[src/rtl/lfsr_crc_check.sv]
// Receive CRC checker: checks the appended FCS, strips it, and pulses a per-frame verdict.
// Latency: payload byte k is presented the cycle after input byte k+FCS_BYTES; status the cycle after s_last.
// Backpressure: s_ready drops only while the delay line is full and the output register is stalled.
module lfsr_crc_check #(
    parameter int                    LFSR_WIDTH = 32,
    parameter logic [LFSR_WIDTH-1:0] LFSR_POLY  = 32'h04c11db7,
    parameter logic [LFSR_WIDTH-1:0] LFSR_INIT  = '1,
    parameter bit                    REVERSE    = 1'b1,
    parameter logic [LFSR_WIDTH-1:0] RESIDUE    = 32'hdebb20e3,
    parameter int                    MIN_LEN    = 64
) (
    input  logic       clk,
    input  logic       rst,
    input  logic [7:0] s_data,
    input  logic       s_valid,
    output logic       s_ready,
    input  logic       s_last,
    output logic [7:0] m_data,
    output logic       m_valid,
    input  logic       m_ready,
    output logic       m_last,
    output logic       status_valid,
    output logic       status_good,
    output logic       status_bad_crc,
    output logic       status_runt
);

    localparam int FCS_BYTES = LFSR_WIDTH / 8;
    localparam int CW        = $clog2(FCS_BYTES + 1);

    function automatic logic [LFSR_WIDTH-1:0] reflect(input logic [LFSR_WIDTH-1:0] v);
        logic [LFSR_WIDTH-1:0] r;
        r = '0;
        for (int i = 0; i < LFSR_WIDTH; i++) begin
            r[i] = v[LFSR_WIDTH-1-i];
        end
        return r;
    endfunction

    localparam logic [LFSR_WIDTH-1:0] POLY_REF = reflect(LFSR_POLY);

    // Galois update, one data bit per step; the reflected variant shifts right with the mirrored polynomial.
    function automatic logic [LFSR_WIDTH-1:0] crc_byte(input logic [LFSR_WIDTH-1:0] c,
                                                       input logic [7:0]            d);
        logic [LFSR_WIDTH-1:0] r;
        logic                  fb;
        r = c;
        for (int i = 0; i < 8; i++) begin
            if (REVERSE) begin
                fb = r[0] ^ d[i];
                r  = r >> 1;
                if (fb) r = r ^ POLY_REF;
            end else begin
                fb = r[LFSR_WIDTH-1] ^ d[7-i];
                r  = r << 1;
                if (fb) r = r ^ LFSR_POLY;
            end
        end
        return r;
    endfunction

    logic [7:0]            dly [FCS_BYTES];
    logic [CW-1:0]         cnt;
    logic [LFSR_WIDTH-1:0] crc;
    logic [LFSR_WIDTH-1:0] crc_nxt;
    logic [15:0]           len;
    logic [15:0]           len_nxt;
    logic                  buf_full;
    logic                  xfer;
    logic                  runt_nxt;
    logic                  bad_nxt;

    assign buf_full = (cnt == CW'(FCS_BYTES));
    assign s_ready  = !buf_full || !m_valid || m_ready;
    assign xfer     = s_valid && s_ready;

    always_comb begin
        crc_nxt  = crc_byte(crc, s_data);
        len_nxt  = (len == 16'hffff) ? len : len + 16'd1;
        runt_nxt = ({16'd0, len_nxt} < 32'(MIN_LEN));
        bad_nxt  = (crc_nxt != RESIDUE);
    end

    always_ff @(posedge clk) begin
        if (rst) begin
            for (int i = 0; i < FCS_BYTES; i++) begin
                dly[i] <= 8'd0;
            end
            cnt            <= '0;
            crc            <= LFSR_INIT;
            len            <= 16'd0;
            m_data         <= 8'd0;
            m_valid        <= 1'b0;
            m_last         <= 1'b0;
            status_valid   <= 1'b0;
            status_good    <= 1'b0;
            status_bad_crc <= 1'b0;
            status_runt    <= 1'b0;
        end else begin
            status_valid <= 1'b0;
            if (m_valid && m_ready) begin
                m_valid <= 1'b0;
            end
            if (xfer) begin
                dly[0] <= s_data;
                for (int i = 1; i < FCS_BYTES; i++) begin
                    dly[i] <= dly[i-1];
                end
                // Once FCS_BYTES are held, the oldest byte is known to be payload.
                if (buf_full) begin
                    m_data  <= dly[FCS_BYTES-1];
                    m_last  <= s_last;
                    m_valid <= 1'b1;
                end else begin
                    cnt <= cnt + CW'(1);
                end
                if (s_last) begin
                    cnt            <= '0;
                    crc            <= LFSR_INIT;
                    len            <= 16'd0;
                    status_valid   <= 1'b1;
                    status_good    <= !runt_nxt && !bad_nxt;
                    status_bad_crc <= bad_nxt;
                    status_runt    <= runt_nxt;
                end else begin
                    crc <= crc_nxt;
                    len <= len_nxt;
                end
            end
        end
    end

endmodule

[config.mk]
export PLATFORM = ihp-sg13g2
export DESIGN_NAME = lfsr_crc_check
export DESIGN_NICKNAME = d
export VERILOG_FILES = /design/src/rtl/lfsr_crc_check.sv
export SDC_FILE = /design/constraint.sdc
export NUM_CORES = 1
export LEC_CHECK = 0
export BUFFER_PORTS_ARGS = -buffer_cell sg13g2_buf_4
export CORE_MARGIN = 22
export CORE_UTILIZATION = 45
export DETAILED_ROUTE_END_ITERATION = 10
export PLACE_DENSITY_LB_ADDON = 0.1
export SYNTH_ARGS = -nofsm -noshare
export SYNTH_HDL_FRONTEND = slang
export SYNTH_SLANG_ARGS = --single-unit
export TNS_END_PERCENT = 10
[constraint.sdc]
create_clock -name clk -period 3.06 [get_ports clk]
set_clock_uncertainty 0.2 [all_clocks]
set_input_delay 0.153 -clock clk [delete_from_list [all_inputs] [get_ports clk]]
set_output_delay 0.153 -clock clk [all_outputs]
set_load 0.1 [all_outputs]
[ihp-sg13g2_excerpts/config.mk]
# Excerpt of ihp-sg13g2/config.mk
# A value set with ?= is a default, which the design's own settings replace.
export DONT_USE_CELLS += \
sg13g2_lgcp_1 \
sg13g2_sighold \
sg13g2_slgcp_1 \
sg13g2_dfrbp_2
export MIN_ROUTING_LAYER    ?= Metal2
export MAX_ROUTING_LAYER    ?= Metal5
[ihp-sg13g2_excerpts/tech.lef]
# Excerpt of ihp-sg13g2/lef/sg13g2_tech.lef
LAYER Metal2
  TYPE ROUTING ;
  DIRECTION VERTICAL ;
  PITCH 0.48 ;
  WIDTH 0.20 ;
END Metal2
LAYER Metal3
  TYPE ROUTING ;
  DIRECTION HORIZONTAL ;
  PITCH 0.42 ;
  WIDTH 0.20 ;
END Metal3
LAYER Metal4
  TYPE ROUTING ;
  DIRECTION VERTICAL ;
  PITCH 0.48 ;
  WIDTH 0.20 ;
END Metal4
LAYER Metal5
  TYPE ROUTING ;
  DIRECTION HORIZONTAL ;
  PITCH 0.42 ;
  WIDTH 0.20 ;
END Metal5
# Excerpt of ihp-sg13g2/lef/sg13g2_stdcell.lef
SITE CoreSite
  CLASS CORE ;
  SIZE 0.48 BY 3.78 ;
END CoreSite
[ihp-sg13g2_excerpts/setRC.tcl]
# Excerpt of ihp-sg13g2/setRC.tcl
# kohm/um and pF/um, for estimates until the routed wires are extracted.
set_layer_rc -layer Metal2 -resistance 2.53519E-03 -capacitance 1.69121E-04
set_layer_rc -layer Metal3 -resistance 1.54329E-03 -capacitance 1.82832E-04
set_layer_rc -layer Metal4 -resistance 6.31424E-04 -capacitance 1.66454E-04
set_layer_rc -layer Metal5 -resistance 6.84051E-04 -capacitance 8.57431E-05
set_wire_rc -signal -resistance 2.07259E-03 -capacitance 1.73072E-04
set_wire_rc -clock -resistance 2.48603E-03 -capacitance 1.44812E-04
[ihp-sg13g2_excerpts/cells.lib]
/* An excerpt, not the whole library; the values are those that the flow read. Cells: for some kinds
   of gate, the type with the most instances after synthesis (run 1). Some cells of the worst setup
   path after synthesis (run 1) are included. Delay tables are given for some arcs of that path, cut
   to the rows and columns near its slews and loads. Where several tables fit an arc's edges, the
   slowest sets its delay; tables that set no delay on this path are left out. Everything else is
   left out. */
/* ihp-sg13g2/lib/sg13g2_stdcell_typ_1p20V_25C.lib */
library (sg13g2_stdcell_typ_1p20V_25C) {
  delay_model : table_lookup;
  capacitive_load_unit (1,pf);
  leakage_power_unit : "1pW";
  time_unit : "1ns";
  voltage_unit : "1V";
  input_threshold_pct_fall : 50;
  input_threshold_pct_rise : 50;
  nom_temperature : 25;
  nom_voltage : 1.2;
  output_threshold_pct_fall : 50;
  output_threshold_pct_rise : 50;
  slew_lower_threshold_pct_fall : 20;
  slew_lower_threshold_pct_rise : 20;
  slew_upper_threshold_pct_fall : 80;
  slew_upper_threshold_pct_rise : 80;
  operating_conditions (sg13g2_stdcell_typ_1p20V_25C) {
    process : 1;
    temperature : 25;
    voltage : 1.2;
  }
  lu_table_template (TIMING_DELAY_7x7ds1) {
    variable_1 : input_net_transition;
    variable_2 : total_output_net_capacitance;
  }
  cell (sg13g2_a221oi_1) {
    area : 14.5152;
    pin (Y) {
      direction : "output";
      function : "!((A1*A2)+(B1*B2)+C1)";
      max_capacitance : 0.3;
      timing () {
        related_pin : "B2";
        timing_sense : negative_unate;
        timing_type : combinational;
        when : "(A1 * !A2 * B1 * !C1)";
        cell_rise (TIMING_DELAY_7x7ds1) {
          index_1 ("0.0186, 0.0966");
          index_2 ("0.001, 0.0234, 0.039");
          values ( \
            "0.107336, 0.3069, 0.444153", \
            "0.136267, 0.33759, 0.475176" \
          );
        }
      }
    }
    pin (A1) {
      direction : "input";
      capacitance : 0.00296655;
    }
    pin (A2) {
      direction : "input";
      capacitance : 0.00300247;
    }
    pin (B1) {
      direction : "input";
      capacitance : 0.00292453;
    }
    pin (B2) {
      direction : "input";
      capacitance : 0.00302059;
    }
    pin (C1) {
      direction : "input";
      capacitance : 0.0028559;
    }
  }
  cell (sg13g2_and4_1) {
    area : 14.5152;
    pin (X) {
      direction : "output";
      function : "(A*B*C*D)";
      max_capacitance : 0.3;
      timing () {
        related_pin : "C";
        timing_sense : positive_unate;
        timing_type : combinational;
        cell_fall (TIMING_DELAY_7x7ds1) {
          index_1 ("0.0186, 0.0966, 0.174");
          index_2 ("0.001, 0.0234");
          values ( \
            "0.072987, 0.131599", \
            "0.111721, 0.171103", \
            "0.138432, 0.19938" \
          );
        }
      }
    }
    pin (A) {
      direction : "input";
      capacitance : 0.00236977;
    }
    pin (B) {
      direction : "input";
      capacitance : 0.00249579;
    }
    pin (C) {
      direction : "input";
      capacitance : 0.00249119;
    }
    pin (D) {
      direction : "input";
      capacitance : 0.00249915;
    }
  }
  cell (sg13g2_buf_2) {
    area : 9.072;
    pin (X) {
      direction : "output";
      function : "A";
      max_capacitance : 0.6;
      timing () {
        related_pin : "A";
        timing_sense : positive_unate;
        timing_type : combinational;
        cell_rise (TIMING_DELAY_7x7ds1) {
          index_1 ("0.0186, 0.0966");
          index_2 ("0.001, 0.0468, 0.078");
          values ( \
            "0.0560683, 0.126202, 0.169967", \
            "0.0935084, 0.164723, 0.20844" \
          );
        }
      }
    }
    pin (A) {
      direction : "input";
      capacitance : 0.00261926;
    }
  }
  cell (sg13g2_dfrbpq_1) {
    area : 48.9888;
    cell_leakage_power : 510.516;
    pin (Q) {
      direction : "output";
      function : "IQ";
      max_capacitance : 0.3;
    }
    pin (CLK) {
      direction : "input";
      capacitance : 0.00276968;
    }
    pin (D) {
      direction : "input";
      capacitance : 0.00141962;
    }
    pin (RESET_B) {
      direction : "input";
      capacitance : 0.00508666;
    }
    ff (IQ,IQN) {
      clear : "RESET_B'";
      clocked_on : "CLK";
      next_state : "D";
    }
  }
  cell (sg13g2_mux2_1) {
    area : 18.144;
    pin (X) {
      direction : "output";
      function : "(!S*A0)+(S*A1)";
      max_capacitance : 0.3;
      timing () {
        related_pin : "S";
        timing_sense : negative_unate;
        timing_type : combinational;
        when : "(A0 * !A1)";
        cell_fall (TIMING_DELAY_7x7ds1) {
          index_1 ("0.0966, 0.174, 0.3294");
          index_2 ("0.001, 0.0234");
          values ( \
            "0.171992, 0.237997", \
            "0.193266, 0.259153", \
            "0.223782, 0.289763" \
          );
        }
      }
    }
    pin (A0) {
      direction : "input";
      capacitance : 0.00278055;
    }
    pin (A1) {
      direction : "input";
      capacitance : 0.00288461;
    }
    pin (S) {
      direction : "input";
      capacitance : 0.00505031;
    }
  }
  cell (sg13g2_nand2_1) {
    area : 7.2576;
    cell_leakage_power : 81.2456;
    pin (Y) {
      direction : "output";
      function : "!(A*B)";
      max_capacitance : 0.3;
    }
    pin (A) {
      direction : "input";
      capacitance : 0.00288593;
    }
    pin (B) {
      direction : "input";
      capacitance : 0.00297812;
    }
  }
  cell (sg13g2_xnor2_1) {
    area : 14.5152;
    cell_leakage_power : 194.767;
    pin (Y) {
      direction : "output";
      function : "!(A^B)";
      max_capacitance : 0.3;
    }
    pin (A) {
      direction : "input";
      capacitance : 0.00562179;
    }
    pin (B) {
      direction : "input";
      capacitance : 0.00508831;
    }
  }
}
=== Cells and area after synthesis (run 1), for the excerpt's cell types ===
{| class="wikitable"
|+ Instances and area
! cell type !! count !! total area (um2)
|-
| dfrbpq_1 || 97 || 4751.9
|-
| nand2_1 || 96 || 696.7
|-
| xnor2_1 || 64 || 929.0
|-
| mux2_1 || 7 || 127.0
|-
| a221oi_1 || 4 || 58.1
|-
| and4_1 || 2 || 29.0
|-
| buf_2 || 2 || 18.1
|-
| types not in the excerpt (20) || 331 || 2975.7
|-
| all cells || 603 || 9585.6
|}

=== Worst setup path after synthesis (run 1), arc by arc ===
Ideal clock, no wire load.

* Kind: reg2reg
* Launch clock arrival: 0.0000 ns

{| class="wikitable"
|+ Arcs
! cell type !! pins !! transitions !! slew at the input (ns) !! output load (pF) !! arc delay (ns) !! output arrival (ns)
|-
| dfrbpq_1 || CLK->Q || rise->rise || 0.0000 || 0.0086 || 0.1694 || 0.1694
|-
| xnor2_1 || A->Y || rise->rise || 0.0462 || 0.0023 || 0.0878 || 0.2572
|-
| buf_1 || A->X || rise->rise || 0.0519 || 0.0330 || 0.1565 || 0.4137
|-
| xnor2_1 || A->Y || rise->rise || 0.1423 || 0.0027 || 0.1216 || 0.5353
|-
| buf_2 || A->X || rise->rise || 0.0828 || 0.0372 || 0.1430 || 0.6783
|-
| xnor2_1 || B->Y || rise->rise || 0.0863 || 0.0196 || 0.1878 || 0.8661
|-
| xnor2_1 || A->Y || rise->rise || 0.2002 || 0.0153 || 0.1999 || 1.0660
|-
| mux2_1 || S->X || rise->fall || 0.1683 || 0.0024 || 0.1960 || 1.2619
|-
| and4_1 || C->X || fall->fall || 0.0338 || 0.0057 || 0.0928 || 1.3547
|-
| a221oi_1 || B2->Y || fall->rise || 0.0322 || 0.0014 || 0.1160 || 1.4708
|}

* Data arrival time: 1.4708 ns
* Data required time: 2.7219 ns
* Setup slack: 1.2511 ns

==> results.env, run 1 <==
FIRST_GLOBAL_VIAS=4473
H_TREE_LEVELS=4
WORST-R2R-CELL-COUNT=7
INITIAL_UTILIZATION_PCT=45.9
YS_SEQ_ELEMENTS=97
CTS.PATH.MAX_BUFFERS=2
PLACEMENT.SETUP.WORST_SLACK_NS=0.619
POST_ROUTE_CELLS_DRIVE_ABOVE_1_SHARE_PCT=5.71
YOSYSWARNINGS=1
POST-ROUTE-DRC-COUNT=0
SYNTH-COMPOUND-AREA-SHARE_PCT=13.7
CRIT_PATH_MAX_FANOUT=8
LAYOUT_UTILIZATION_PCT=56.0
WORST-R2R-SETUP-SLACK_NS=0.62
HOLD_PATH_DEPTH=2
PATH_CLASS='in -> reg'
GLOBAL_ROUTE_WIRE_LENGTH_BEFORE_REPAIR_MM=27.3
MUXSHAREOFSYNTHAREA_PCT=1.32
FAILED_CHECKS='max-fanout violations'
AREA.GROWTH.SYNTH_TO_FINAL_PCT=22.1
VIA_PER_INST=5.54
GR-USAGE-METAL3_PCT=10.1
GRT_SETUP_UNREPAIRED='false'
TIMING.HOLD.WORST_ENDPOINT='dly[2][4]$_SDFFCE_PN0P_'
WORST-SLEW-PIN-TRANSITION_NS=0.516
FINAL.PERIOD_UTILIZATION_PCT=83.0
GR-TOTAL-OVERFLOW=0
ROUTABILITYCONGESTION=0.498
YS_TOP_CELLS_BY_AREA='sg13g2_dfrbpq_1 (50%), sg13g2_xnor2_1 (9.7%), sg13g2_nand2_1 (7.3%), sg13g2_a21oi_1 (5.4%), sg13g2_a22oi_1 (5.1%)'
SYNTH-SEQ-AREA-SHARE_PCT=49.6
POST_SYNTHESIS_SHARE_OF_CELL_AREA_SPENT_ON_XOR_AND_XNOR_GATES_PCT=12.0
FINALSETUPVIOLCOUNT=0
CRIT_ARRIVAL_NS=2.49
CTS.REPORTEDPATHS.CLKPINSLEW_NS=0.03
INSERTION_DELAY_NS=0.30
DRT-WIRELENGTH-PER-CELL_UM=21.5
STD_CELL_ROWS=38
TRITONCTS='done'
POWERDENSITY_nW_PER_UM2=319
FINAL_NET_COUNT=771
STATUS='finished with violations'
ANTENNADIODECOUNT=0
POST-ROUTE-WORST-SETUP-SLACK_NS=0.521
TIMING_LIMITED_MAXIMUM_FREQUENCY_MHz=394
USE_METAL2_PCT=16.5
TIMING.MAX_SLEW.REL_SLACK_PCT=79.4
ROUTING_LAYER_WITH_THE_TOP_USAGE_IN_GLOBAL_ROUTE='Metal2'
DIEAREA_SQ_UM=36100
REPORT.FINAL.SLEW_VIOL_COUNT=0
CTS_SINKS=97
DRT_ITER0_DRC=213
CP_LAUNCH_TYPE='input port'
NETLIST.TOP_CELL.BY_AREA='sg13g2_dfrbpq_1'
WORST_IR_DROP_VDD_mV=24.6
DETAIL-ROUTE-ANTENNA-NETS=0
SYNTH_LARGEST_TYPE_AREA_FRACTION_PCT=49.6
POSTSYNTHCELLCOUNT=603
CORE-AREA_SQ_UM=20900
SIMPLE_LOGIC_CELL_FRACTION_OF_THE_SYNTHESIZED_AREA_PCT=17.7
SYNTH_TOP_CELLS_BY_COUNT='sg13g2_dfrbpq_1 (97), sg13g2_nand2_1 (96), sg13g2_xnor2_1 (64), sg13g2_a21oi_1 (57), sg13g2_inv_1 (46)'
DRT-PASS1-ITER-COUNT=4
SYNTHESIS.AREA_SQ_UM=9590
GRT_ANTENNA_BEFORE_REPAIR=0
COMBINATIONAL_FAMILY_WITH_THE_MOST_AREA_AFTER_SYNTHESIS='simple AND/OR/NAND/NOR gates'
FLOORPLAN.DIE.WIDTH_UM=190
CRIT-REG2REG-LAUNCH='crc[0]$_SDFFE_PP1P_'
TIMING.CRITICAL_PATH.TO_TYPE='register'
YS.FLOP_TYPE='sg13g2_dfrbpq_1'
N_FILL_CELL=1182
CTS_ROOT_BUFFER='sg13g2_buf_8'
SETUP_TOTAL_NEGATIVE_SLACK_NS=0
DP.FINAL_HPWL_MM=12.7
POST_SYNTH_NUM_CELL_TYPES=27
NUM_VIAS=4275
METAL4_GRT_UTIL_PCT=0
WORSTHOLDPATHTYPE='reg -> reg'
SYN_AVG_CELL_AREA_SQ_UM=15.9
HOLD_PATH_STARTPOINT='dly[1][4]$_SDFFCE_PN0P_'
MAXIMUM_NUMBER_OF_PINS_ON_ONE_NET_BEFORE_GLOBAL_ROUTE_REPAIR=17
REQUIRED_NS=3.01
GRTUSAGETOTAL_PCT=6.45
PORT-BUFFER-COUNT=27
IO_PINS=28
CAP_VIOLATIONS=0
CTS_BUFFER_COUNT=17
YOSYS.CELL_COUNT.TOP_TYPE='sg13g2_dfrbpq_1'
FP.DIEH_UM=190
CTS_RESIZED=0
LEAKAGE_uW=0.631
WORST_R2R_ENDPOINT='status_bad_crc$_SDFFE_PP0P_'
FINAL.MIN_CLOCK_PERIOD_NS=2.54
FINALWIRELENGTH_MM=16.6
TAP_CELLS=0
FINALHOLDVIOLCOUNT=0
DRV_FANOUT=1
[where the power goes]
part | switching [uW] | internal [uW]
Clock | 408 | 797
Combinational | 412 | 309
Sequential | 34.1 | 1770
[kinds of logic (layout without fill, tap and decap cells)]
family                    after synthesis  after routing
buffers and inverters                  86            158
AOI/OAI and AO/OA                     130            130
muxes                                   7              7
DFF                                    97             97
other                                   1             97
xor gates and xnor gates               79             79
and+or+nand+nor                       203            203
[cell type report]
type                            count  area [sq um]  share of cell area (%)
Sequential cell                    97          4750                    40.6
Timing Repair Buffer               80           885                    7.56
Clock inverter                     15          81.6                   0.697
Tie cell                           97           704                    6.01
Inverter                           46           250                    2.14
Multi-Input combinational cell    419          4280                    36.6
Clock buffer                       17           749                    6.40
[registers in the layout, indices dropped and copies added (netlist names)]
register,cells
m_data,8
status_runt,1
m_last,1
dly,32
status_good,1
status_bad_crc,1
len,16
m_valid,1
cnt,3
status_valid,1
crc,32
[stage by stage]
step / total power (uW) / instances / area [sq um] / hold slack, ns
global placement: 2510 / 727 / 10700 / 0.0804
CTS: 3750 / 771 / 11700 / 0.0879
global route: 3880 / 771 / 11700 / 0.0843
detailed placement: 2520 / 727 / 10700 / 0.0820
floorplan: 2370 / 699 / 10300 / 0.0588
finish: 3730 / 771 / 11700 / 0.0876
[layer usage]
metal	vias up	wire length [um]
Metal1	2323	-
Metal2	1897	9210
Metal3	53	7140
Metal4	2	205
Metal5	-	6
[worst max-delay path by stage]
stage | start | to | slack, ns | cells past startpoint
floorplan | crc[0]$_SDFFE_PP1P_ | status_bad_crc$_SDFFE_PP0P_ | 1.25 | 9
global placement | s_data[0] | status_bad_crc$_SDFFE_PP0P_ | 0.76 | 8
detailed placement | s_data[0] | status_bad_crc$_SDFFE_PP0P_ | 0.62 | 8
CTS | s_data[0] | status_bad_crc$_SDFFE_PP0P_ | 0.53 | 9
global route | s_data[0] | status_bad_crc$_SDFFE_PP0P_ | 0.35 | 9
finish | s_data[0] | status_bad_crc$_SDFFE_PP0P_ | 0.52 | 9
[cell usage in the layout, fill, tap and decap left out, drive strengths merged, types with 6 or more instances in the layout]
master | synthesis | layout
dfrbpq | 97 | 97
tiehi | 1 | 97
nand2 | 96 | 96
buf | 40 | 85
xnor2 | 64 | 64
inv | 46 | 61
a21oi | 57 | 57
a22oi | 45 | 45
nor2 | 21 | 21
o21ai | 16 | 16
xor2 | 15 | 15
nand3 | 15 | 15
nand2b | 12 | 12
nor3 | 12 | 12
dlygate4sd3 | 0 | 12
nor2b | 10 | 10
and2 | 10 | 10
nand4 | 9 | 9
a21o | 8 | 8
mux2 | 7 | 7
nor4 | 6 | 6
[repair_timing]
| action | CTS | global route |
|---|---|---|
| hold buffers | 12 | 0 |
| setup endpoints to repair | 0 | 0 |
| setup buffers | 0 | 0 |
| hold endpoints to repair | 21 | 0 |
[worst max-delay path, cell delays in order]
cell	delay, ns
sg13g2_dlygate4sd3_1	0.35
sg13g2_buf_4	0.09
sg13g2_xnor2_1	0.32
sg13g2_xnor2_1	0.50
sg13g2_xnor2_1	0.36
sg13g2_xnor2_1	0.26
sg13g2_mux2_1	0.22
sg13g2_and4_1	0.11
sg13g2_a221oi_1	0.13
(Power assumes the default switching activity.)
==> run 2, diff against run 1 <==
--- a/config.mk
+++ b/config.mk
@@ -5,6 +5,7 @@
 export SDC_FILE = /design/constraint.sdc
 export NUM_CORES = 1
 export LEC_CHECK = 0
+export ABC_AREA = 1
 export BUFFER_PORTS_ARGS = -buffer_cell sg13g2_buf_4
 export CORE_MARGIN = 22
 export CORE_UTILIZATION = 45
==> constraint.sdc (replaced) <==
create_clock -name clk -period 2.1 [get_ports clk]
set_clock_uncertainty 0.2 [all_clocks]
set_input_delay 0.105 -clock clk [delete_from_list [all_inputs] [get_ports clk]]
set_output_delay 0.105 -clock clk [all_outputs]
set_load 0.1 [all_outputs]
==> run 2 against run 1 <==
  * The flow still finishes with violations (max-fanout violations)
  * Flip-flop and latch count stayed put
  * Non-clock buffer count grew 4
  * Clock power is 44% higher
  * Highest routed layer is now Metal4
==> results.env, run 2 <==
METAL4_LENGTH_UM=257  # was 205 um
CAP_VIOLATIONS=0  # unchanged
POST_ROUTE_CELLS_DRIVE_ABOVE_1_SHARE_PCT=8.31  # was 5.71%
WORST_R2R_ENDPOINT='len[4]$_SDFFE_PP0P_'  # was status_bad_crc$_SDFFE_PP0P_
GRT_ANTENNA_BEFORE_REPAIR=0  # unchanged
POST_SYNTH_NUM_CELL_TYPES=28  # was 27
SYNTH_TOP_CELLS_BY_COUNT='sg13g2_dfrbpq_1 (97), sg13g2_inv_1 (97), sg13g2_xnor2_1 (76), sg13g2_nand2_1 (70), sg13g2_o21ai_1 (56)'  # was sg13g2_dfrbpq_1 (97), sg13g2_nand2_1 (96), sg13g2_xnor2_1 (64), sg13g2_a21oi_1 (57), sg13g2_inv_1 (46)
FINAL_NET_COUNT=758  # was 771
FINAL.PERIOD_UTILIZATION_PCT=92.1
TOP_REGS='crc: 32 flops, dly: 32 flops, len: 16 flops'  # unchanged
DRT_ITER0_DRC=184  # was 213
DETAIL-ROUTE-ANTENNA-NETS=0  # unchanged
WORST-R2R-CELL-COUNT=10  # was 7
MOSTFREQUENTLAYOUTCELLS='sg13g2_inv_1 (112), sg13g2_tiehi (97), sg13g2_dfrbpq_1 (96)'  # was sg13g2_dfrbpq_1 (97), sg13g2_tiehi (97), sg13g2_nand2_1 (96)
METAL2_ROUTED_LENGTH_MM=8.41  # was 9.21 mm
YS_TOP_CELLS_BY_AREA='sg13g2_dfrbpq_1 (52%), sg13g2_xnor2_1 (12%), sg13g2_inv_1 (5.8%), sg13g2_nand2_1 (5.6%), sg13g2_o21ai_1 (5.6%)'  # was sg13g2_dfrbpq_1 (50%), sg13g2_xnor2_1 (9.7%), sg13g2_nand2_1 (7.3%), sg13g2_a21oi_1 (5.4%), sg13g2_a22oi_1 (5.1%)
METAL3WIRELENGTH_MM=6.57  # was 7.14 mm
WORST_IR_DROP_VDD_mV=4.90  # was 24.6 mV
DP.FINAL_HPWL_MM=12.0  # was 12.7 mm
YS_SEQ_ELEMENTS=97  # unchanged
AREA.GROWTH.SYNTH_TO_FINAL_PCT=24.7  # was 22.1%
FIRST_GLOBAL_VIAS=4224  # was 4473
GR-TOTAL-OVERFLOW=0  # unchanged
WORST-SLEW-PIN-TRANSITION_NS=0.298  # was 0.516 ns
PATH_CLASS='in -> reg'  # unchanged
MAXIMUM_NUMBER_OF_PINS_ON_ONE_NET_BEFORE_GLOBAL_ROUTE_REPAIR=17  # unchanged
GLOBAL_ROUTE_WIRE_LENGTH_BEFORE_REPAIR_MM=25.4  # was 27.3 mm
GRT_SETUP_UNREPAIRED='false'  # unchanged
REPORT.FINAL.SLEW_VIOL_COUNT=0  # unchanged
MOSTFREQUENTLAYOUTCELL='sg13g2_inv_1'
TIMING_LIMITED_MAXIMUM_FREQUENCY_MHz=517
TAP_CELLS=0  # unchanged
CTS_ROOT_BUFFER='sg13g2_buf_8'  # unchanged
PORTION_OF_TOTAL_POWER_ATTRIBUTED_TO_SEQUENTIAL_CELLS_PCT=50.3  # was 48.4%
FP.DIEH_UM=186  # was 190 um
PORT-BUFFER-COUNT=27  # unchanged
YS.FLOP_TYPE='sg13g2_dfrbpq_1'  # unchanged
HOLD_PATH_STARTPOINT='m_data[1]$_SDFFE_PP0P_'  # was dly[1][4]$_SDFFCE_PN0P_
VIA_PER_INST=5.16  # was 5.54
CP_CELL_SEQUENCE='dlygate4sd3_1 -> buf_4 -> xnor2_1 -> xnor2_1 -> buf_1 -> xnor2_1 -> xnor2_1 -> nand3_1 -> nor3_1 -> nand2_1 -> nor2_1 -> nand2_1 -> nand2_1'  # was dlygate4sd3_1 -> buf_4 -> xnor2_1 -> xnor2_1 -> xnor2_1 -> xnor2_1 -> mux2_1 -> and4_1 -> a221oi_1
DIEAREA_SQ_UM=34700  # was 36100 sq um
TIMING.MAX_SLEW.REL_SLACK_PCT=88.1  # was 79.4%
WORSTHOLDPATHTYPE='reg -> reg'  # unchanged
CRIT_PATH_MAX_FANOUT=4  # was 8
POWER_SWITCHING_uW=1120  # was 854 uW
ANTENNADIODECOUNT=0  # unchanged
GRTUSAGETOTAL_PCT=6.39  # was 6.45%
SYNTH_LARGEST_TYPE_AREA_FRACTION_PCT=52.2  # was 49.6%
CRITICAL-PATH-SLOWEST-CELL='sg13g2_dlygate4sd3_1'  # was sg13g2_xnor2_1
IO_PINS=28  # unchanged
FLOORPLAN.DIE.WIDTH_UM=186  # was 190 um
FINAL.MIN_CLOCK_PERIOD_NS=1.93
ROUTING_LAYER_WITH_THE_TOP_USAGE_IN_GLOBAL_ROUTE='Metal2'  # unchanged
H_TREE_LEVELS=4  # unchanged
SYNTHESIS.AREA_SQ_UM=9100  # was 9590 sq um
STD_CELL_ROWS=37  # was 38
TIMING.CRITICAL_PATH.TO_TYPE='register'  # unchanged
YOSYSWARNINGS=1  # unchanged
GR-USAGE-METAL3_PCT=9.85  # was 10.1%
P_INT_uW=4080  # was 2880 uW
CPPEAKSTAGEDELAY_NS=0.36  # was 0.50 ns
INITIAL_UTILIZATION_PCT=45.8  # was 45.9%
POSTSYNTHCELLCOUNT=572  # was 603
CP_LAUNCH_TYPE='input port'  # unchanged
CORE-AREA_SQ_UM=19900  # was 20900 sq um
REQUIRED_NS=2.08  # was 3.01 ns
DRT-WIRELENGTH-PER-CELL_UM=20.1  # was 21.5 um
POWERDENSITY_nW_PER_UM2=458  # was 319 nW/um^2
SYNTH-SEQ-AREA-SHARE_PCT=52.2  # was 49.6%
LEAKAGE_uW=0.592  # was 0.631 uW
FINALSETUPVIOLCOUNT=0  # unchanged
FINALWIRELENGTH_MM=15.2  # was 16.6 mm
SETUP_TOTAL_NEGATIVE_SLACK_NS=0  # unchanged
CPLARGESTDELAYFAMILY='XOR/XNOR gates'  # unchanged
N_FILL_CELL=1107  # was 1182
CLOCK_POWER_SHARE_PCT=33.4  # was 32.3%
SYN_AVG_CELL_AREA_SQ_UM=15.9  # about the same
CRIT_PATH_FREQUENT_CELL='sg13g2_xnor2_1'  # unchanged
TRITONCTS='done'  # unchanged
CP.BUFFERS_INVERTERS=3  # was 2
CTS.REPORTEDPATHS.CLKPINSLEW_NS=0.03  # about the same
POST-ROUTE-DRC-COUNT=0  # unchanged
CTS_SINKS=97  # unchanged
DRV_FANOUT=1  # unchanged
WORST-R2R-SETUP-SLACK_NS=0.21  # was 0.62 ns
CTS.PATH.MAX_BUFFERS=2  # unchanged
METAL4_GRT_UTIL_PCT=0.0661  # was 0%
DRT-PASS1-ITER-COUNT=4  # unchanged
FAILED_CHECKS='max-fanout violations'  # unchanged
COMBINATIONALPOWERSHARE_PCT=16.3  # was 19.3%
STATUS='finished with violations'  # unchanged
NUM_VIAS=3912  # was 4275
ROUTABILITYCONGESTION=0.460  # was 0.498
CTS_RESIZED=0  # unchanged
TIMING.HOLD.WORST_ENDPOINT='m_data[1]$_SDFFE_PP0P_'  # was dly[2][4]$_SDFFCE_PN0P_
FINALHOLDVIOLCOUNT=0  # unchanged
CTS_BUFFER_COUNT=17  # unchanged
NETSWITCHINGFRACTION_PCT=21.5  # was 22.9%
CRIT_ARRIVAL_NS=1.91  # was 2.49 ns
REPORT.POWER.TOTAL_uW=5200  # was 3730 uW
INSERTION_DELAY_NS=0.30  # about the same
USE_METAL2_PCT=16.4  # was 16.5%
HOLD_PATH_DEPTH=2  # unchanged
NETLIST.TOP_CELL.BY_AREA='sg13g2_dfrbpq_1'  # unchanged
CRIT-REG2REG-LAUNCH='len[3]$_SDFFE_PP0P_'  # was crc[0]$_SDFFE_PP1P_
==> run 2: cell count changes in the layout (fill, tap and decap cells not counted), moves of 8 or more <==
cell / previous run / this run
sg13g2_a22oi_1: 45 / 32
sg13g2_nor2b_1: 10 / 1
sg13g2_o21ai_1: 16 / 56
sg13g2_a21oi_1: 57 / 19
sg13g2_a21o_1: 8 / 0
sg13g2_nand3_1: 15 / 38
sg13g2_and2_1: 10 / 1
sg13g2_xor2_1: 15 / 6
sg13g2_inv_1: 61 / 112
sg13g2_nand2_1: 96 / 70
sg13g2_xnor2_1: 64 / 76
==> run 2: cells by family (layout without fill, tap and decap cells) <==
family | count (synthesis) | in the layout | synth area share (%)
DFF | 97 | 97 | 52.2
xor gates and xnor gates | 82 | 82 | 13.1
buffers and inverters | 124 | 214 | 8.10
other | 1 | 97 | 0.0798
and+or+nand+nor | 160 | 160 | 15.1
AOI/OAI and AO/OA | 108 | 108 | 11.5
==> run 2: worst max-delay path by stage <==
stage,startpoint,end,cells past startpoint
3_5_place_dp,len[3]$_SDFFE_PP0P_,len[2]$_SDFFE_PP0P_,10
2_1_floorplan,cnt[0]$_SDFFE_PP0P_,crc[0]$_SDFFE_PP1P_,9
6_report,s_data[7],status_good$_SDFFE_PP0P_,13
5_1_grt,len[1]$_SDFFE_PP0P_,len[5]$_SDFFE_PP0P_,10
4_1_cts,len[3]$_SDFFE_PP0P_,len[2]$_SDFFE_PP0P_,10
3_3_place_gp,cnt[0]$_SDFFE_PP0P_,crc[29]$_SDFFE_PP1P_,9
==> run 2: worst min-delay path, delay by kind of cell, from the launching register on <==
| family | cells | cell delay (ns) |
|---|---|---|
| AOI/OAI and AO/OA | 1 | 0.05 |
| DFF | 1 | 0.17 |
| buffers and inverters | 1 | 0.03 |
==> run 2: area by class of cell <==
class	instances	area [sq um]	area share, %
sequential	97	4750	41.9
multi-input combinational	350	3600	31.8
timing repair buffer	84	922	8.12
clock buffer	17	749	6.60
tie	97	704	6.20
inverter	98	535	4.72
clock inverter	15	81.6	0.719
==> run 2: timing repair <==
action,CTS,global route
setup buffers,0,0
hold buffers,12,0
endpoints found under the hold margin,23,0
==> run 2: stage by stage <==
step / instances / worst slack (ns) / util [%] / hold slack (ns) / area, sq um
final: 758 / 0.167 / 57.1 / 0.0879 / 11300
after global routing: 758 / 0.0222 / 57.1 / 0.0995 / 11300
after CTS: 758 / 0.188 / 57.1 / 0.0826 / 11300
after detailed placement: 714 / 0.200 / 51.9 / 0.0668 / 10300
after global placement: 714 / 0.201 / 51.9 / 0.0651 / 10300
after floorplan: 668 / 0.00817 / - / 0.00812 / 9800
==> run 2: power by group through the flow <==
stage / clock network [uW] / registers, uW / logic (uW)
finish: 1740 / 2620 / 846
global route: 1840 / 2620 / 949
CTS: 1780 / 2620 / 850
detailed placement: 0 / 2640 / 831
global placement: 0 / 2640 / 831
floorplan: 0 / 2640 / 612
==> run 2: layer usage <==
| layer | share of wire, % | up-vias |
|---|---|---|
| Metal5 | 0 | - |
| Metal2 | 55 | 1679 |
| Metal1 | - | 2170 |
| Metal3 | 43 | 63 |
| Metal4 | 1.7 | 0 |
==> run 3, diff against run 2 <==
==> constraint.sdc (replaced) <==
create_clock -name clk -period 2.1 [get_ports clk]
set_clock_uncertainty 0.2 [all_clocks]
set_input_delay 0 -clock clk [delete_from_list [all_inputs] [get_ports clk]]
set_output_delay 0 -clock clk [all_outputs]
set_load 0.1 [all_outputs]
==> run 3 against run 2 <==
  * The run still ends with max-fanout violations unresolved
  * Worst setup slack better by 0.031 ns
  * Clock-buffer cell count did not move
  * Sequential power is essentially flat
  * Core utilization rose by 0.15 points
  * First-iteration DRC count down 6.5%
  * Clock power barely moved
  * Maximum frequency rose by 1.6%
  * Sequential share of layout area shrank 0.11 points
  * Via count hardly changed
  * Non-clock buffer count up 1
  * Critical path type is now reg -> reg
==> results.env, run 3 (synthesis gave the netlist of run 2 again) <==
POST-ROUTE-DRC-COUNT=0  # unchanged
DRT-WIRELENGTH-PER-CELL_UM=20.1  # about the same
CTS.REPAIR_TIMING.SETUP_BUFFER_COUNT=0  # unchanged
CP_LAUNCH_TYPE='register'  # was input port
FINALWIRELENGTH_MM=15.3  # was 15.2 mm
GRT_SETUP_UNREPAIRED='false'  # unchanged
STD_CELL_ROWS=37  # unchanged
FINAL.MIN_CLOCK_PERIOD_NS=1.90  # was 1.93 ns
CP_NUM_CELLS=10  # was 13
CTS.REPORTEDPATHS.CLKPINSLEW_NS=0.03  # about the same
WORST_R2R_ENDPOINT='cnt[1]$_SDFFE_PP0P_'  # was len[4]$_SDFFE_PP0P_
FINAL_NET_COUNT=759  # was 758
STATUS='finished with violations'  # unchanged
CTS_BUFFER_COUNT=17  # unchanged
H_TREE_LEVELS=4  # unchanged
CRIT-REG2REG-LAUNCH='cnt[0]$_SDFFE_PP0P_'  # was len[3]$_SDFFE_PP0P_
HOLD_PATH_DEPTH=6  # was 2
CAP_VIOLATIONS=0  # unchanged
WORST-R2R-SETUP-SLACK_NS=0.20  # was 0.21 ns
HOLD_PATH_STARTPOINT='m_ready'  # was m_data[1]$_SDFFE_PP0P_
FP.DIEH_UM=186  # unchanged
AREA.GROWTH.SYNTH_TO_FINAL_PCT=25.0  # was 24.7%
FLOORPLAN.DIE.WIDTH_UM=186  # unchanged
FIRST_GLOBAL_VIAS=4229  # was 4224
TIMING_LIMITED_MAXIMUM_FREQUENCY_MHz=526  # was 517 MHz
FAILED_CHECKS='max-fanout violations'  # unchanged
CP.BUFFERS_INVERTERS=3  # unchanged
CPLARGESTDELAYFAMILY='buffers and inverters'  # was XOR/XNOR gates
METAL2_ROUTED_LENGTH_MM=8.38  # was 8.41 mm
PATH_CLASS='reg -> reg'  # was in -> reg
INSERTION_DELAY_NS=0.30  # about the same
TAP_CELLS=0  # unchanged
CTS.PATH.MAX_BUFFERS=2  # unchanged
REQUIRED_NS=2.08  # about the same
CRIT_PATH_FREQUENT_CELL='sg13g2_nand2_1'  # was sg13g2_xnor2_1
CRIT_PATH_MAX_FANOUT=8  # was 4
DP.FINAL_HPWL_MM=12.0  # unchanged
WORSTHOLDPATHTYPE='in -> reg'  # was reg -> reg
TIMING.CRITICAL_PATH.TO_TYPE='register'  # unchanged
PLACEMENT.SETUP.WORST_SLACK_NS=0.200  # unchanged
DRT-PASS1-ITER-COUNT=4  # unchanged
WORST-R2R-CELL-COUNT=10  # unchanged
POSTLAYOUTCELLAREA_SQ_UM=11400  # was 11300 sq um
GRTUSAGETOTAL_PCT=6.40  # was 6.39%
ROUTABILITYCONGESTION=0.460  # unchanged
DETAIL-ROUTE-ANTENNA-NETS=0  # unchanged
CORE-AREA_SQ_UM=19900  # unchanged
POST-ROUTE-WORST-SETUP-SLACK_NS=0.198  # was 0.167 ns
DRV_FANOUT=1  # unchanged
TIMING.MAX_SLEW.REL_SLACK_PCT=88.1  # about the same
CP_CELL_SEQUENCE='nor3_2 -> nand2b_1 -> nand2_1 -> nor2_2 -> inv_1 -> buf_2 -> o21ai_1 -> nand2_1 -> a221oi_1 -> dlygate4sd3_1'  # was dlygate4sd3_1 -> buf_4 -> xnor2_1 -> xnor2_1 -> buf_1 -> xnor2_1 -> xnor2_1 -> nand3_1 -> nor3_1 -> nand2_1 -> nor2_1 -> nand2_1 -> nand2_1
GRT_ANTENNA_BEFORE_REPAIR=0  # unchanged
FINALHOLDVIOLCOUNT=0  # unchanged
METAL4_LENGTH_UM=343  # was 257 um
GLOBAL_ROUTE_WIRE_LENGTH_BEFORE_REPAIR_MM=25.4  # about the same
WORST_IR_DROP_VDD_mV=4.89  # was 4.90 mV
INITIAL_UTILIZATION_PCT=45.8  # unchanged
DIEAREA_SQ_UM=34700  # unchanged
NUM_VIAS=3909  # was 3912
MAXIMUM_NUMBER_OF_PINS_ON_ONE_NET_BEFORE_GLOBAL_ROUTE_REPAIR=17  # unchanged
MOSTFREQUENTLAYOUTCELLS='sg13g2_inv_1 (112), sg13g2_tiehi (97), sg13g2_dfrbpq_1 (96)'  # unchanged
TOP_REGS='crc: 32 flops, dly: 32 flops, len: 16 flops'  # unchanged
FINALSETUPVIOLCOUNT=0  # unchanged
DRT_ITER0_DRC=172  # was 184
WORST-SLEW-PIN-TRANSITION_NS=0.298  # about the same
CPPEAKSTAGEDELAY_NS=0.42  # was 0.36 ns
SETUP_TOTAL_NEGATIVE_SLACK_NS=0  # unchanged
TRITONCTS='done'  # unchanged
FINISHED_LAYOUT_CELLS=759  # was 758
REPORT.FINAL.SLEW_VIOL_COUNT=0  # unchanged
GR-TOTAL-OVERFLOW=0  # unchanged
ANTENNADIODECOUNT=0  # unchanged
CTS_SINKS=97  # unchanged
PORT-BUFFER-COUNT=27  # unchanged
IO_PINS=28  # unchanged
CRIT_ARRIVAL_NS=1.88  # was 1.91 ns
LEAKAGE_uW=0.591  # was 0.592 uW
METAL3WIRELENGTH_MM=6.57  # about the same
TIMING.HOLD.WORST_ENDPOINT='status_runt$_SDFFE_PP0P_'  # was m_data[1]$_SDFFE_PP0P_
MOSTFREQUENTLAYOUTCELL='sg13g2_inv_1'  # unchanged
POST_ROUTE_CELLS_DRIVE_ABOVE_1_SHARE_PCT=8.70  # was 8.31%
FINAL.HOLD.WORST_SLACK_NS=0.0331  # was 0.0879 ns
DPL_CELL_AREA_SQ_UM=10300  # unchanged
CTS_ROOT_BUFFER='sg13g2_buf_8'  # unchanged
NUMPLACEDINSTANCES=714  # unchanged
VIA_PER_INST=5.15  # was 5.16
FINAL.PERIOD_UTILIZATION_PCT=90.6  # was 92.1%
CRITICAL-PATH-SLOWEST-CELL='sg13g2_dlygate4sd3_1'  # unchanged
POWERDENSITY_nW_PER_UM2=457  # was 458 nW/um^2
run 3: cell count changes in the layout (fill, tap and decap cells not counted):
cell                  previous run  this run
sg13g2_nor2_2                    1         2
sg13g2_nor2_1                   15        14
sg13g2_nor3_2                    3         4
sg13g2_nor3_1                    6         5
sg13g2_buf_2                     0         1
sg13g2_dlygate4sd3_1            12        13
sg13g2_buf_1                    44        43
run 3: worst max-delay path by stage:
stage	slack [ns]	to	from
3_3_place_gp	0.20	crc[29]$_SDFFE_PP1P_	cnt[0]$_SDFFE_PP0P_
4_1_cts	0.03	cnt[1]$_SDFFE_PP0P_	cnt[2]$_SDFFE_PP0P_
6_report	0.20	cnt[1]$_SDFFE_PP0P_	cnt[0]$_SDFFE_PP0P_
3_5_place_dp	0.20	len[2]$_SDFFE_PP0P_	len[3]$_SDFFE_PP0P_
2_1_floorplan	0.008	crc[0]$_SDFFE_PP1P_	cnt[0]$_SDFFE_PP0P_
5_1_grt	0.02	len[5]$_SDFFE_PP0P_	len[1]$_SDFFE_PP0P_
run 3: cell type report:
type / instances / area (sq um)
tie cells: 97 / 704
clock buffers: 17 / 749
fillers: 1107 / 8490
clock inverters: 15 / 81.6
repair buffers: 85 / 940
multi-input cells: 350 / 3610
flip-flops and latches: 97 / 4750
inverters: 98 / 535
run 3: routing by layer:
| layer | GRT usage, % | vias to the layer above | part of all wire, % |
|---|---|---|---|
| Metal2 | 16.5 | 1681 | 55 |
| Metal3 | 9.83 | 55 | 43 |
| Metal5 | 0 | - | 0 |
| Metal1 | - | 2173 | - |
| Metal4 | 0.0661 | 0 | 2.2 |
run 3: metrics by stage:
stage                     utilization (%)  total power (uW)
after global routing                 57.3              5420
after floorplan                         -              3250
after detailed placement             51.9              3470
final                                57.3              5200
after global placement               51.9              3470
after CTS                            57.2              5240
run 3: report_power, final:
group / internal, uW / switching, uW
sequential: 2580 / 38.0
clock: 1160 / 576
combinational: 339 / 507
run 3: worst min-delay path: stages:
cell and delay, ns:
sg13g2_buf_4 0.05, sg13g2_nand2b_1 0.09, sg13g2_nand2b_1 0.11, sg13g2_nand2_1 0.07, sg13g2_nor2_2 0.06, sg13g2_a21oi_1 0.08
run 3: repair_timing:
action | CTS | global route
endpoints found under the setup margin | 0 | 1
gates resized for setup | 0 | 3
hold buffers | 13 | 0
hold endpoints to repair | 53 | 0
